===== config.mk =====
export PLATFORM = asap7
export DESIGN_NAME = uart_rx_ctrl
export DESIGN_NICKNAME = d
export VERILOG_FILES = /design/src/rtl/uart_rx_ctrl.sv
export SDC_FILE = /design/constraint.sdc
export NUM_CORES = 1
export LEC_CHECK = 0
export ABC_CLOCK_PERIOD_IN_PS = 700
export BUFFER_PORTS_ARGS = -buffer_cell BUFx2_ASAP7_75t_R
export CAP_MARGIN = 20
export CORE_AREA = 1.5 1.5 9.2 9.4
export CORNER = WC
export DETAILED_ROUTE_END_ITERATION = 10
export DIE_AREA = 0 0 10.7 10.9
export GPL_TIMING_DRIVEN = 0
export PLACE_DENSITY = 0.92
export SYNTH_ARGS = -nofsm -noshare
export SYNTH_HDL_FRONTEND = slang
export SYNTH_SLANG_ARGS = --single-unit

===== constraint.sdc =====
# times in ps, capacitances in fF
create_clock -name clk -period 700 [get_ports clk]
set_input_delay 175 -clock clk [delete_from_list [all_inputs] [get_ports clk]]
set_output_delay 175 -clock clk [all_outputs]
set_load 1 [all_outputs]

===== src/rtl/uart_rx_ctrl.sv =====
// UART receive frame controller: start detection, bit timing, LSB-first
// deserialization, optional parity and stop checks, one-cycle valid strobe.
module uart_rx_ctrl #(
    parameter int unsigned DATA_W  = 8,
    parameter int unsigned PRE_MIN = 8
) (
    input  logic              clk,
    input  logic              rstn,
    input  logic              RX_IN,
    input  logic [5:0]        prescale,
    input  logic              PAR_EN,
    input  logic              PAR_TYP,
    input  logic              sampled_bit,
    output logic              samp_en,
    output logic [5:0]        samp_prescale,
    output logic [5:0]        edge_count,
    output logic [DATA_W-1:0] P_DATA,
    output logic              data_valid,
    output logic              par_err,
    output logic              stop_err
);

    localparam int unsigned PRE_W = 6;
    localparam int unsigned CNT_W = (DATA_W > 1) ? $clog2(DATA_W) : 1;

    typedef enum logic [2:0] {
        IDLE,
        START,
        DATA,
        PARITY,
        STOP
    } state_t;

    state_t              state, state_nxt;
    logic [PRE_W-1:0]    edge_nxt, pre_nxt;
    logic [DATA_W-1:0]   shreg, shreg_nxt, pdata_nxt;
    logic [CNT_W-1:0]    bit_cnt, cnt_nxt;
    logic                par_typ_q, par_typ_nxt;
    logic                valid_nxt, par_err_nxt, stop_err_nxt, samp_en_nxt;
    logic                bit_end_c;

    // Next-state and datapath decisions; everything is decided on bit_end.
    always_comb begin
        state_nxt    = state;
        edge_nxt     = edge_count;
        pre_nxt      = samp_prescale;
        shreg_nxt    = shreg;
        cnt_nxt      = bit_cnt;
        par_typ_nxt  = par_typ_q;
        pdata_nxt    = P_DATA;
        valid_nxt    = 1'b0;
        par_err_nxt  = par_err;
        stop_err_nxt = stop_err;

        bit_end_c = (state != IDLE) && (edge_count == samp_prescale - PRE_W'(1));

        if (state != IDLE) begin
            edge_nxt = bit_end_c ? '0 : edge_count + PRE_W'(1);
        end

        unique case (state)
            IDLE: begin
                if (!RX_IN) begin
                    pre_nxt      = (prescale < PRE_W'(PRE_MIN)) ? PRE_W'(PRE_MIN) : prescale;
                    par_err_nxt  = 1'b0;
                    stop_err_nxt = 1'b0;
                    cnt_nxt      = '0;
                    edge_nxt     = '0;
                    state_nxt    = START;
                end
            end
            START: begin
                if (bit_end_c) begin
                    state_nxt = sampled_bit ? IDLE : DATA;
                end
            end
            DATA: begin
                if (bit_end_c) begin
                    shreg_nxt = {sampled_bit, shreg[DATA_W-1:1]};
                    cnt_nxt   = bit_cnt + CNT_W'(1);
                    if (bit_cnt == CNT_W'(DATA_W - 1)) begin
                        par_typ_nxt = PAR_TYP;
                        state_nxt   = PAR_EN ? PARITY : STOP;
                    end
                end
            end
            PARITY: begin
                if (bit_end_c) begin
                    par_err_nxt = (sampled_bit != (^shreg ^ par_typ_q));
                    state_nxt   = STOP;
                end
            end
            STOP: begin
                if (bit_end_c) begin
                    stop_err_nxt = !sampled_bit;
                    if (!par_err && sampled_bit) begin
                        pdata_nxt = shreg;
                        valid_nxt = 1'b1;
                    end
                    state_nxt = IDLE;
                end
            end
            default: state_nxt = IDLE;
        endcase

        samp_en_nxt = (state_nxt != IDLE);
    end

    always_ff @(posedge clk or negedge rstn) begin
        if (!rstn) begin
            state         <= IDLE;
            samp_en       <= 1'b0;
            edge_count    <= '0;
            samp_prescale <= PRE_W'(PRE_MIN);
            shreg         <= '0;
            bit_cnt       <= '0;
            par_typ_q     <= 1'b0;
            P_DATA        <= '0;
            data_valid    <= 1'b0;
            par_err       <= 1'b0;
            stop_err      <= 1'b0;
        end else begin
            state         <= state_nxt;
            samp_en       <= samp_en_nxt;
            edge_count    <= edge_nxt;
            samp_prescale <= pre_nxt;
            shreg         <= shreg_nxt;
            bit_cnt       <= cnt_nxt;
            par_typ_q     <= par_typ_nxt;
            P_DATA        <= pdata_nxt;
            data_valid    <= valid_nxt;
            par_err       <= par_err_nxt;
            stop_err      <= stop_err_nxt;
        end
    end

endmodule


; ---- Yosys cells after proc, flatten, opt, wreduce, memory -nomap -nowiden
; Cells that the tools add are included.
[totals]
out_inout_bits = 24
elab_cells = 71
regBits = 39
[classes]
n_bitwise = 2
n_mux = 25
reduce_logical = 18
magnitude_cmp = 1
n_eq_ne = 11
n_addsub = 3
[ops]
columns = operator, n
row1 = 6-bit two-way mux, 5
row2 = 3-bit two-way mux, 9
row3 = 3-bit case mux with 5 select lines, 1
row4 = 3-bit AND reduction, 5
row5 = 2-bit inequality test (second input constant), 4
row6 = 8-bit XOR reduction, 1
row7 = 6-bit by 1-bit adder with 6-bit output (second input constant), 1
row8 = 3-bit by 2-bit equality test with 1-bit output (second input constant), 2
row9 = 3-bit equality test (second input constant), 2
row10 = 6-bit equality test, 1
row11 = 6-bit by 4-bit less-than comparator with 1-bit output (second input constant), 1
row12 = 1-bit two-way mux, 6
row13 = 3-bit case mux with 2 select lines, 1
row14 = 2-bit nonzero test, 3
row15 = 3-bit nonzero test, 2
row16 = 6-bit by 1-bit subtractor with 6-bit output (second input constant), 1
row17 = 1-bit case mux with 2 select lines, 2
row18 = 2-bit AND reduction, 2
row19 = 3-bit by 1-bit adder with 3-bit output (second input constant), 1
row20 = 3-bit by 1-bit equality test with 1-bit output (second input constant), 1
row21 = 3-bit zero test, 1
row22 = 1-bit logical AND, 2
row23 = 1-bit zero test, 2
row24 = 2-bit two-way mux, 1
row25 = other kinds (3), 3

; ---- Longest topological paths before layout
; Gate-level depths: netlist (run 1).
[logic_depth]
word_depth = 7
depth_mapped = 9

; ---- Worst setup path after synthesis (run 1)
; No wires, ideal clock.
[synth_path]
kind = register -> register
from = register edge_count[5]
to = register par_err
arrival_time_ps = 491.0
period_less_slack_ps = 501.9
path_buffers = 2
setup_ps = 10.9
setup_slack_ps = 198.1
path_stages_with_launch = 9
cell_sequence = DFFASRHQNx1 > XOR2x2 > AND4x2 > NOR3x1 > OR4x1 > BUFx6f > OR4x1 > AO32x1 > BUFx3
[synth_between]
elab_chain_cells = 4
[synth_rtl]
columns = item, line
row1 = start: declaration, 16  ; output logic [5:0] edge_count,
row2 = start signal: assignment, 125  ; edge_count <= edge_nxt;
row3 = 6-bit equality test, 55  ; bit_end_c = (state != IDLE) && (edge_count == samp_prescale - PRE_W'(1));
row4 = 1-bit logical AND, 55
row5 = 2-bit inequality test (no source line), -
row6 = 3-bit AND reduction (no source line), -
row7 = end signal: assignment, 132  ; par_err <= par_err_nxt;
row8 = end: declaration, 19  ; output logic par_err,
; Every way passes these cells.
; A chain may end at the register's enable or synchronous reset.

; ---- Final worst setup path (run 1)
[layout_path]
from = register samp_prescale[0]
to = register par_err
[layout_between]
elab_chain_cells = 5
[layout_rtl]
columns = item, line
row1 = start: declaration, 15  ; output logic [5:0] samp_prescale,
row2 = start signal: assignment, 114  ; samp_prescale <= PRE_W'(PRE_MIN);
row3 = start signal: assignment, 126  ; samp_prescale <= pre_nxt;
row4 = 6-bit by 1-bit subtractor with 6-bit output, 55
row5 = 6-bit equality test, 55
row6 = 1-bit logical AND, 55
row7 = 2-bit inequality test (no source line), -
row8 = 3-bit AND reduction (no source line), -
; Every way passes these cells.

==> results of run 1 <==
==> registers in the layout, indices dropped and copies added, names as in the netlist <==
| signal | cells |
|---|---|
| P_DATA | 8 |
| bit_cnt | 3 |
| data_valid | 1 |
| edge_count | 6 |
| par_err | 1 |
| par_typ_q | 1 |
| samp_en | 1 |
| samp_prescale | 6 |
| shreg | 8 |
| state | 3 |
| stop_err | 1 |
==> cell families (layout without fill, tap and decap cells) <==
group / count (synthesis) / in the layout / synth area share
other cells: 1 / 39 / 0.00132
xor+xnor: 15 / 15 / 0.0727
flops: 39 / 39 / 0.446
compound gates: 43 / 43 / 0.144
buf+inv: 43 / 86 / 0.0691
simple gates: 93 / 93 / 0.266
==> power breakdown <==
group          total (W)  leakage [nW]  internal [W]  switching (W)
sequential     0.0000851          89.0     0.0000648      0.0000202
combinational   0.000146           309     0.0000808      0.0000650
clock          0.0000286          10.8     0.0000125      0.0000160
total           0.000260           409      0.000158       0.000101
==> routing by layer <==
metal	up-vias	global-route usage
M1	911	-
M2	1304	0.148
M3	170	0.135
M4	30	0.0166
M5	0	0.0238
M6	0	0
M7	-	0
==> final cells by class <==
type / count / area, sq um
Buffer: 9 / 0.758
Clock buffer: 8 / 0.714
Fill cell: 290 / 18.3
Inverter: 34 / 1.53
Multi-Input combinational cell: 151 / 16.0
Sequential cell: 39 / 14.8
Tap cell: 56 / 1.63
Tie cell: 39 / 1.71
Timing Repair Buffer: 35 / 2.55
==> critical path: stages, from the launching register on <==
cell         delay (ps)
DFFASRHQNx1         127
AND4x2               75
AND4x2               61
NOR3x1               40
OR4x1                65
BUFx6f               36
OR4x1                58
AO32x1               48
BUFx3                27
==> how the worst max path moves through the flow <==
stage                                      to  slack, ps
after floorplan           par_err$_DFFE_PN0P_        198
after global placement    par_err$_DFFE_PN0P_        165
after detailed placement  par_err$_DFFE_PN0P_        165
after CTS                 par_err$_DFFE_PN0P_        165
after global routing      par_err$_DFFE_PN0P_        148
final                     par_err$_DFFE_PN0P_        158
==> stage by stage <==
stage / total power [W] / area (sq um) / worst slack (ps) / std cells
final: 0.000260 / 39.7 / 158 / 371
after global routing: 0.000269 / 39.7 / 148 / 371
after CTS: 0.000259 / 39.7 / 165 / 371
after detailed placement: 0.000231 / 39.0 / 165 / 363
after global placement: 0.000227 / 39.0 / 165 / 363
after floorplan: 0.000206 / 34.8 / 198 / 272
==> cell usage after synthesis <==
master,count,share of area
OA21x2,5,0.015
DFFASRHQNx1,39,0.45
OR5x1,1,0.0035
OR4x1,3,0.0092
XOR2x2,2,0.0097
AO32x1,3,0.011
TIEHIx1,1,0.0013
AND4x1,3,0.0092
OR2x2,7,0.018
NOR2x1,4,0.011
AOI211x1,1,0.0053
OR4x2,1,0.0035
OAI21x1,2,0.0070
AND3x1,19,0.050
OA211x2,1,0.0035
AND2x2,24,0.063
BUFx2,6,0.013
AO31x2,1,0.0070
XNOR2x2,13,0.063
AO22x1,1,0.0040
BUFx6f,1,0.0044
INVx1,31,0.041
AO21x1,12,0.032
AOI21x1,16,0.056
AND4x2,5,0.018
AO21x2,1,0.0031
AND5x1,4,0.014
OR5x2,3,0.012
NAND2x1,6,0.016
INVx2,3,0.0053
OR3x1,11,0.029
NOR3x1,2,0.0097
BUFx3,2,0.0053
==> flow_summary.yaml, run 1 <==
outcome:
  status: "finished clean"
sta:
  hold_violations: 0
  tns_ps: 0
  finalSetupViolations: 0
  worst_pin_slew_ps: 263
  period_share: 0.775
  skew_ps: 7.99
  period_needed_ps: 542
  max_freq_mhz: 1840
  grt_setup_unrepaired: "false"
  hold_slack_ps: 96.4
  relSlewSlack: 0.177
  final_max_slew_viol_count: 0
critical_path:
  reg2reg_depth: 8
  rrSetupSlack_ps: 158
  cp-end-kind: "flip-flop"
  startpoint: "samp_prescale[0]$_DFFE_PN0P_"
  r2r_start: "samp_prescale[0]$_DFFE_PN0P_"
  reg2reg_to: "par_err$_DFFE_PN0P_"
  worstSetupPathType: "reg -> reg"
  arrival_ps: 619
  worstSetupStartpointType: "flip-flop"
  crit_fanout: 9
  required_ps: 777
finish:
  diodes: 0
  drive_gt1_frac: 0.375
  area_delta_synth_final_pct: 19.8
  final_cell_mix: "48 x BUFx2, 39 x DFFASRHQNx1, 39 x TIEHIx1"
  utilization: 0.684
  layout_commonest_cell: "BUFx2"
  fin_nets: 326
drt:
  route.m3.wl_um: 327
  dr.first_iter.drc_count: 43
  drc: 0
  detailroute.wirelength.m4_um: 66
  first_pass_iters: 2
  postRouteAntennaNets: 0
  routed_wl_um: 628
  drt-m2-wl_um: 210
  routed.top_layer: "M5"
  vias: 2415
  avgRoutedWirePerCell_um: 1.69
  vias_per_cell: 6.51
placed_design:
  post-dp-hpwl_um: 484
  io_buffer_count: 35
  place.gp.congestion: 0.504
power_and_ir_drop:
  leakagePower_nw: 409
  p_per_area_nw_per_um2: 6550
  ir_drop_uv: 1850
min_path:
  hold_class: "reg -> reg"
  min-delay-start: "shreg[0]$_DFFE_PN0P_"
  hold_path_end: "P_DATA[0]$_DFFE_PN0P_"
  hold_path_depth: 1
global_routing:
  grtUsageTotal: 0.0664
  grt_max_degree: 40
  grt_pass1_wl_mm: 1.00
  grt_overflow: 0
  grt_pass1_vias: 2152
logic_synthesis:
  seq_area_frac_synth: 0.446
  ys_seq_elements: 39
  syn_area_sq_um: 33.1
  synth.avg_cell_area_sq_um: 0.142
  yosys_warnings: 1
  synthCells: 234
  synthDistinctLibCells: 33
clocking:
  clk_latency_ps: 79
  cts_root_buf: "BUFx2"
  post_cts_resized: 0
  clockBufferDepth: 2
  cts_made_buffers: 5
  hold_buffers: 0
  clkTransAtPathRegs_ps: 53
  cts_tree: "done"
  cts_setup_buffers: 0
  cts_num_sinks: 39
  htreeDepth: 2
die:
  start_util: 0.571
  die_w_um: 10.7
  core_area_sq_um: 58.0
  num_rows: 28
  die_area_sq_um: 117
  die_h_um: 10.9
  boundaryPins: 36
run:
  max-cap-violations: 0
Power figures use the tool's default switching activity.
==> run 2, diff against run 1 <==
Settings changed: ABC_CLOCK_PERIOD_IN_PS 700 to 520.
Clock period 700 ps to 520 ps, I/O delays scaled along.
==> run 2 against run 1 <==
Compared with the run above: clock power rose by 34%; die area did not move; critical path type unchanged; clock skew barely moved; combinational power rose by 40%; utilization rose by 1.0 points; cell count rose by 1.6%; hold slack got worse by 9.8 ps.
==> flow_summary.yaml, run 2 (synthesized netlist as in run 1, its figures left out) <==
drt:
  avgRoutedWirePerCell_um: 1.69
  first_pass_iters: 3
  postRouteAntennaNets: 0
  dr.first_iter.drc_count: 38
  routed_wl_um: 639
  vias_per_cell: 6.48
  vias: 2443
  drc: 0
power_and_ir_drop:
  leakagePower_nw: 417
  p_per_area_nw_per_um2: 8860
  ir_drop_uv: 2500
  finalPower_w: 0.000356
placed_design:
  place.gp.congestion: 0.504
  io_buffer_count: 35
  post-dp-hpwl_um: 484
clocking:
  cts_root_buf: "BUFx2"
  cts_made_buffers: 5
  clkTransAtPathRegs_ps: 53
  cts_tree: "done"
  clk_latency_ps: 79
  htreeDepth: 2
  clockBufferDepth: 2
  cts_num_sinks: 39
sta:
  final_max_slew_viol_count: 0
  worst_pin_slew_ps: 263
  period_needed_ps: 513
  hold_violations: 0
  max_freq_mhz: 1950
  skew_ps: 7.97
  period_share: 0.987
  relSlewSlack: 0.177
  finalSetupViolations: 0
global_routing:
  grtUsageTotal: 0.0675
  grt_overflow: 0
  grt_pass1_vias: 2190
  grt_max_degree: 40
  grt_pass1_wl_mm: 1.02
finish:
  fin_nets: 332
  fillerInstances: 282
  top_regs: "P_DATA: 8 flops, shreg: 8 flops"
  drive_gt1_frac: 0.389
  layout_commonest_cell: "BUFx2"
  utilization: 0.694
  regArea_sq_um: 14.8
  diodes: 0
  final_cell_mix: "53 x BUFx2, 39 x DFFASRHQNx1, 39 x TIEHIx1"
  area_delta_synth_final_pct: 21.6
  multi_input_area_sq_um: 16.1
critical_path:
  worstSetupPathType: "reg -> reg"
  required_ps: 595
  worstSetupStartpointType: "flip-flop"
  cp_num_buf_inv: 2
  crit_fanout: 7
  path_cells: "BUFx2 > AND3x1 > XNOR2x2 > AO21x1 > OR4x2 > AO32x1 > BUFx2 > OR4x1"
  slowest_stage: "DFFASRHQNx1"
  arrival_ps: 589
  cp_common_cell: "BUFx2"
  slowest_delay_ps: 112
  critical_path.top_delay_family: "simple AND/OR/NAND/NOR gates"
  cp-end-kind: "flip-flop"
die:
  num_rows: 28
  start_util: 0.571
  boundaryPins: 36
  core_area_sq_um: 58.0
  die_h_um: 10.9
  die_w_um: 10.7
  die_area_sq_um: 117
outcome:
  status: "finished clean"
min_path:
  hold_class: "in -> reg"
run:
  max-cap-violations: 0
run 2: cell count changes in the layout (fill, tap and decap cells not counted), sizes merged:
cell  delta
BUF      +6
run 2: metrics by stage:
| stage | setup slack, ps | setup TNS (ps) | std cells | hold WS, ps | cell area (sq um) |
|---|---|---|---|---|---|
| finish | 6.58 | 0 | 377 | 86.6 | 40.3 |
| global route | -3.09 | -6.38 | 377 | 82.6 | 40.3 |
| CTS | 4.64 | 0 | 376 | 84.1 | 40.1 |
| detailed placement | -5.82 | -5.82 | 363 | 96.6 | 39.0 |
| global placement | 0.169 | 0 | 363 | 91.7 | 39.0 |
| floorplan | 18.1 | 0 | 272 | 87.2 | 34.8 |
run 2: cell type report:
class                           instances  share of cell area
Multi-Input combinational cell        151               0.401
Inverter                               34              0.0380
Buffer                                  8              0.0170
Sequential cell                        39               0.367
Clock buffer                            8              0.0177
Tap cell                               56              0.0406
Timing Repair Buffer                   42              0.0764
Tie cell                               39              0.0424
run 2: routing by layer:
metal	vias up	global-route usage	wire (um)
M7	-	0	0
M1	922	-	-
M5	0	0.0238	23
M3	169	0.138	334
M2	1322	0.149	217
M6	0	0	0
M4	30	0.0166	64
run 2: power by group:
group          switching [W]  internal (W)  total (W)  leakage, nW
clock network      0.0000214     0.0000169  0.0000383         10.8
registers          0.0000255     0.0000872   0.000113         89.0
logic              0.0000915      0.000114   0.000205          317
total               0.000138      0.000218   0.000356          417
run 2: repair_timing:
| item | 4_1_cts | 5_1_grt |
|---|---|---|
| hold buffers | 0 | 0 |
| pin swaps | 0 | 6 |
| setup endpoints to repair | 8 | 11 |
| endpoints found under the hold margin | 0 | 0 |
| setup buffers | 5 | 2 |
| gates resized for setup | 0 | 1 |
run 2: worst paths after layout:
path,startpoint,to,slack (ps),cells past startpoint
min in group asynchronous,rstn,samp_prescale[2]$_DFFE_PN0P_,95,1
max,samp_prescale[0]$_DFFE_PN0P_,samp_en$_DFF_PN0_,7,8
max in group asynchronous,rstn,samp_prescale[3]$_DFFE_PN1P_,313,1
min reg2reg,shreg[0]$_DFFE_PN0P_,P_DATA[0]$_DFFE_PN0P_,97,1
min,sampled_bit,shreg[7]$_DFFE_PN0P_,87,2
max reg2reg,samp_prescale[0]$_DFFE_PN0P_,samp_en$_DFF_PN0_,7,8
==> run 3, diff against run 2 <==
Settings changed: ABC_AREA set to 1, CORE_AREA 1.5 1.5 9.2 9.4 to 1.5 1.5 9.5 9.7, DIE_AREA 0 0 10.7 10.9 to 0 0 11 11.2, PLACE_DENSITY 0.92 to 0.91.
==> run 3 against run 2 <==
Compared with the run above: combinational power about the same; sequential share of layout area shrank 2.3 points; global-route usage is 0.72 points lower; maximum frequency is 0.99% higher; critical path depth is 3 higher; clock skew grew 1.6 ps; worst setup slack gained 5.0 ps; non-clock buffer count unchanged; critical path type unchanged; design area increased by 6.8%.
==> flow_summary.yaml, run 3 <==
sta:
  relSlewSlack: 0.211
  period_needed_ps: 508
  worst_slack_ps: 11.6
  max_freq_mhz: 1970
  tns_ps: 0
  finalSetupViolations: 0
  skew_ps: 9.56
  hold_violations: 0
  hold_slack_ps: 68.1
  worst_pin_slew_ps: 252
  grt_setup_unrepaired: "false"
  final_max_slew_viol_count: 0
  period_share: 0.978
global_routing:
  grt_overflow: 0
  grt_pass1_wl_um: 983
  grt_max_degree: 40
  grtUsageTotal: 0.0603
  grtUsagem3: 0.129
  use_m2: 0.127
  top_usage_layer: "M3"
  grt_use_m4: 0.0194
  grt_pass1_vias: 2238
logic_synthesis:
  yosysTopAreaCell: "DFFASRHQNx1"
  synth.area.top_cells: "DFFASRHQNx1 42%, OAI21x1 7.6%, XOR2x2 6.3%"
  syn_area_sq_um: 35.5
  synthDistinctLibCells: 29
  netlist_top_cells_count: "42 x INVx1, 39 x DFFASRHQNx1, 24 x NAND2x1, 23 x OAI21x1, 22 x NOR2x1"
  ys_seq_elements: 39
  synthCells: 256
  yosys_warnings: 1
  synth_top_area_frac: 0.416
  async_flop_share: 1.00
  seq_area_frac_synth: 0.416
  synthFlopType: "DFFASRHQNx1"
  synth.avg_cell_area_sq_um: 0.139
  yosysMostFrequentCell: "INVx1"
drt:
  route.m3.wl_um: 305
  drc: 0
  avgRoutedWirePerCell_um: 1.47
  vias: 2391
  detailroute.wirelength.m4_um: 70
  routed_wl_um: 594
  vias_per_cell: 5.92
  drt-m2-wl_um: 202
  postRouteAntennaNets: 0
  dr.first_iter.drc_count: 48
  first_pass_iters: 3
power_and_ir_drop:
  p_per_area_nw_per_um2: 7930
  ir_drop_uv: 2490
  leakagePower_nw: 450
  finalPower_w: 0.000341
finish:
  diodes: 0
  layout_commonest_cell: "BUFx2"
  fin_nets: 357
  utilization: 0.692
  fillerInstances: 306
  final_cell_mix: "48 x BUFx2, 41 x INVx1, 39 x DFFASRHQNx1, 39 x TIEHIx1"
  top_regs: "P_DATA: 8 flops, shreg: 8 flops"
  area_delta_synth_final_pct: 21.1
  drive_gt1_frac: 0.306
clocking:
  cts_made_buffers: 5
  cts_root_buf: "BUFx2"
  cts_num_sinks: 39
  cts_tree: "done"
  clkTransAtPathRegs_ps: 63
  htreeDepth: 2
  clockBufferDepth: 2
  clk_latency_ps: 81
die:
  start_util: 0.571
  core_area_sq_um: 62.2
  die_area_sq_um: 123
  die_w_um: 11
  die_h_um: 11.2
  boundaryPins: 36
  num_rows: 29
outcome:
  status: "finished clean"
critical_path:
  reg2reg_to: "shreg[0]$_DFFE_PN0P_"
  cp-end-kind: "flip-flop"
  arrival_ps: 562
  worstSetupPathType: "reg -> reg"
  rrSetupSlack_ps: 12
  worstSetupStartpointType: "flip-flop"
  required_ps: 573
  r2r_start: "samp_prescale[2]$_DFFE_PN0P_"
  crit_fanout: 10
  reg2reg_depth: 11
run:
  max-cap-violations: 0
min_path:
  hold_path_depth: 2
  min-delay-start: "PAR_TYP"
  hold_class: "in -> reg"
  hold_path_end: "par_typ_q$_DFFE_PN0P_"
placed_design:
  pre_cts_ws_ps: -23.7
  post-dp-hpwl_um: 475
  place.gp.congestion: 0.535
  io_buffer_count: 35
[run 3: cell types whose count changed after synthesis, sizes merged, moves of 6 or more]
cell and change:
XOR2 +12, AND2 -14, OAI21 +21, AND4 -6, AOI21 -9, INV +16, NAND2 +25, XNOR2 -11
AND3 -6, NAND3 +6, OR2 -7, NOR2 +21
[run 3: cell families after synthesis]
logic type,share of synthesized area
flops,0.416
buf+inv,0.0875
compound gates,0.145
other cells,0.00123
simple gates,0.278
xor+xnor,0.0723
[run 3: report_power, final]
part / internal (W) / switching (W)
logic: 0.0000937 / 0.000112
clock network: 0.0000158 / 0.0000237
registers: 0.0000763 / 0.0000189
[run 3: per-layer routing]
metal | vias up | part of all wire
M7 | - | 0
M6 | 0 | 0
M5 | 0 | 0.027
M4 | 24 | 0.12
M3 | 151 | 0.51
M2 | 1285 | 0.34
M1 | 931 | -
[run 3: area by class of cell]
cell class / instances / area, sq um / area share
plain buffers: 6 / 0.787 / 0.0183
clock buffers: 6 / 0.569 / 0.0132
clock inverters: 2 / 0.175 / 0.00407
inverters: 50 / 2.33 / 0.0543
multi-input cells: 160 / 17.6 / 0.410
flip-flops and latches: 39 / 14.8 / 0.344
well taps: 58 / 1.69 / 0.0393
tie cells: 39 / 1.71 / 0.0397
repair buffers: 44 / 3.31 / 0.0770
[run 3: worst max-delay path by stage]
stage / startpoint / end / slack, ps / cells after the start
3_5_place_dp: samp_prescale[2]$_DFFE_PN0P_ / P_DATA[5]$_DFFE_PN0P_ / -24 / 13
2_1_floorplan: samp_prescale[2]$_DFFE_PN0P_ / P_DATA[5]$_DFFE_PN0P_ / 10 / 13
3_3_place_gp: samp_prescale[2]$_DFFE_PN0P_ / P_DATA[5]$_DFFE_PN0P_ / -19 / 13
5_1_grt: samp_prescale[2]$_DFFE_PN0P_ / shreg[0]$_DFFE_PN0P_ / 0.2 / 11
4_1_cts: samp_prescale[2]$_DFFE_PN0P_ / shreg[0]$_DFFE_PN0P_ / 4 / 11
6_report: samp_prescale[2]$_DFFE_PN0P_ / shreg[0]$_DFFE_PN0P_ / 12 / 11
[run 3: repair_timing]
action / in CTS / in global routing
setup buffers: 5 / 4
pin swaps: 2 / 3
setup endpoints to repair: 10 / 9
resized for setup: 1 / 1
hold buffers: 0 / 0
[run 3: metrics by stage]
stage | instances | area (sq um)
5_1_grt | 404 | 43.0
3_3_place_gp | 387 | 41.4
6_report | 404 | 43.0
3_5_place_dp | 387 | 41.4
2_1_floorplan | 294 | 37.2
4_1_cts | 400 | 42.6
[run 3: critical path: stages (launching register included)]
cell and delay [ps]:
DFFASRHQNx1 127, NAND2x1 51, INVx2 23, NAND2x2 21
NAND2x2 19, XOR2x2 57, NOR2x2 27, NAND3x2 43
INVx2 20, BUFx3 44, NOR2x1 20, AO21x1 27
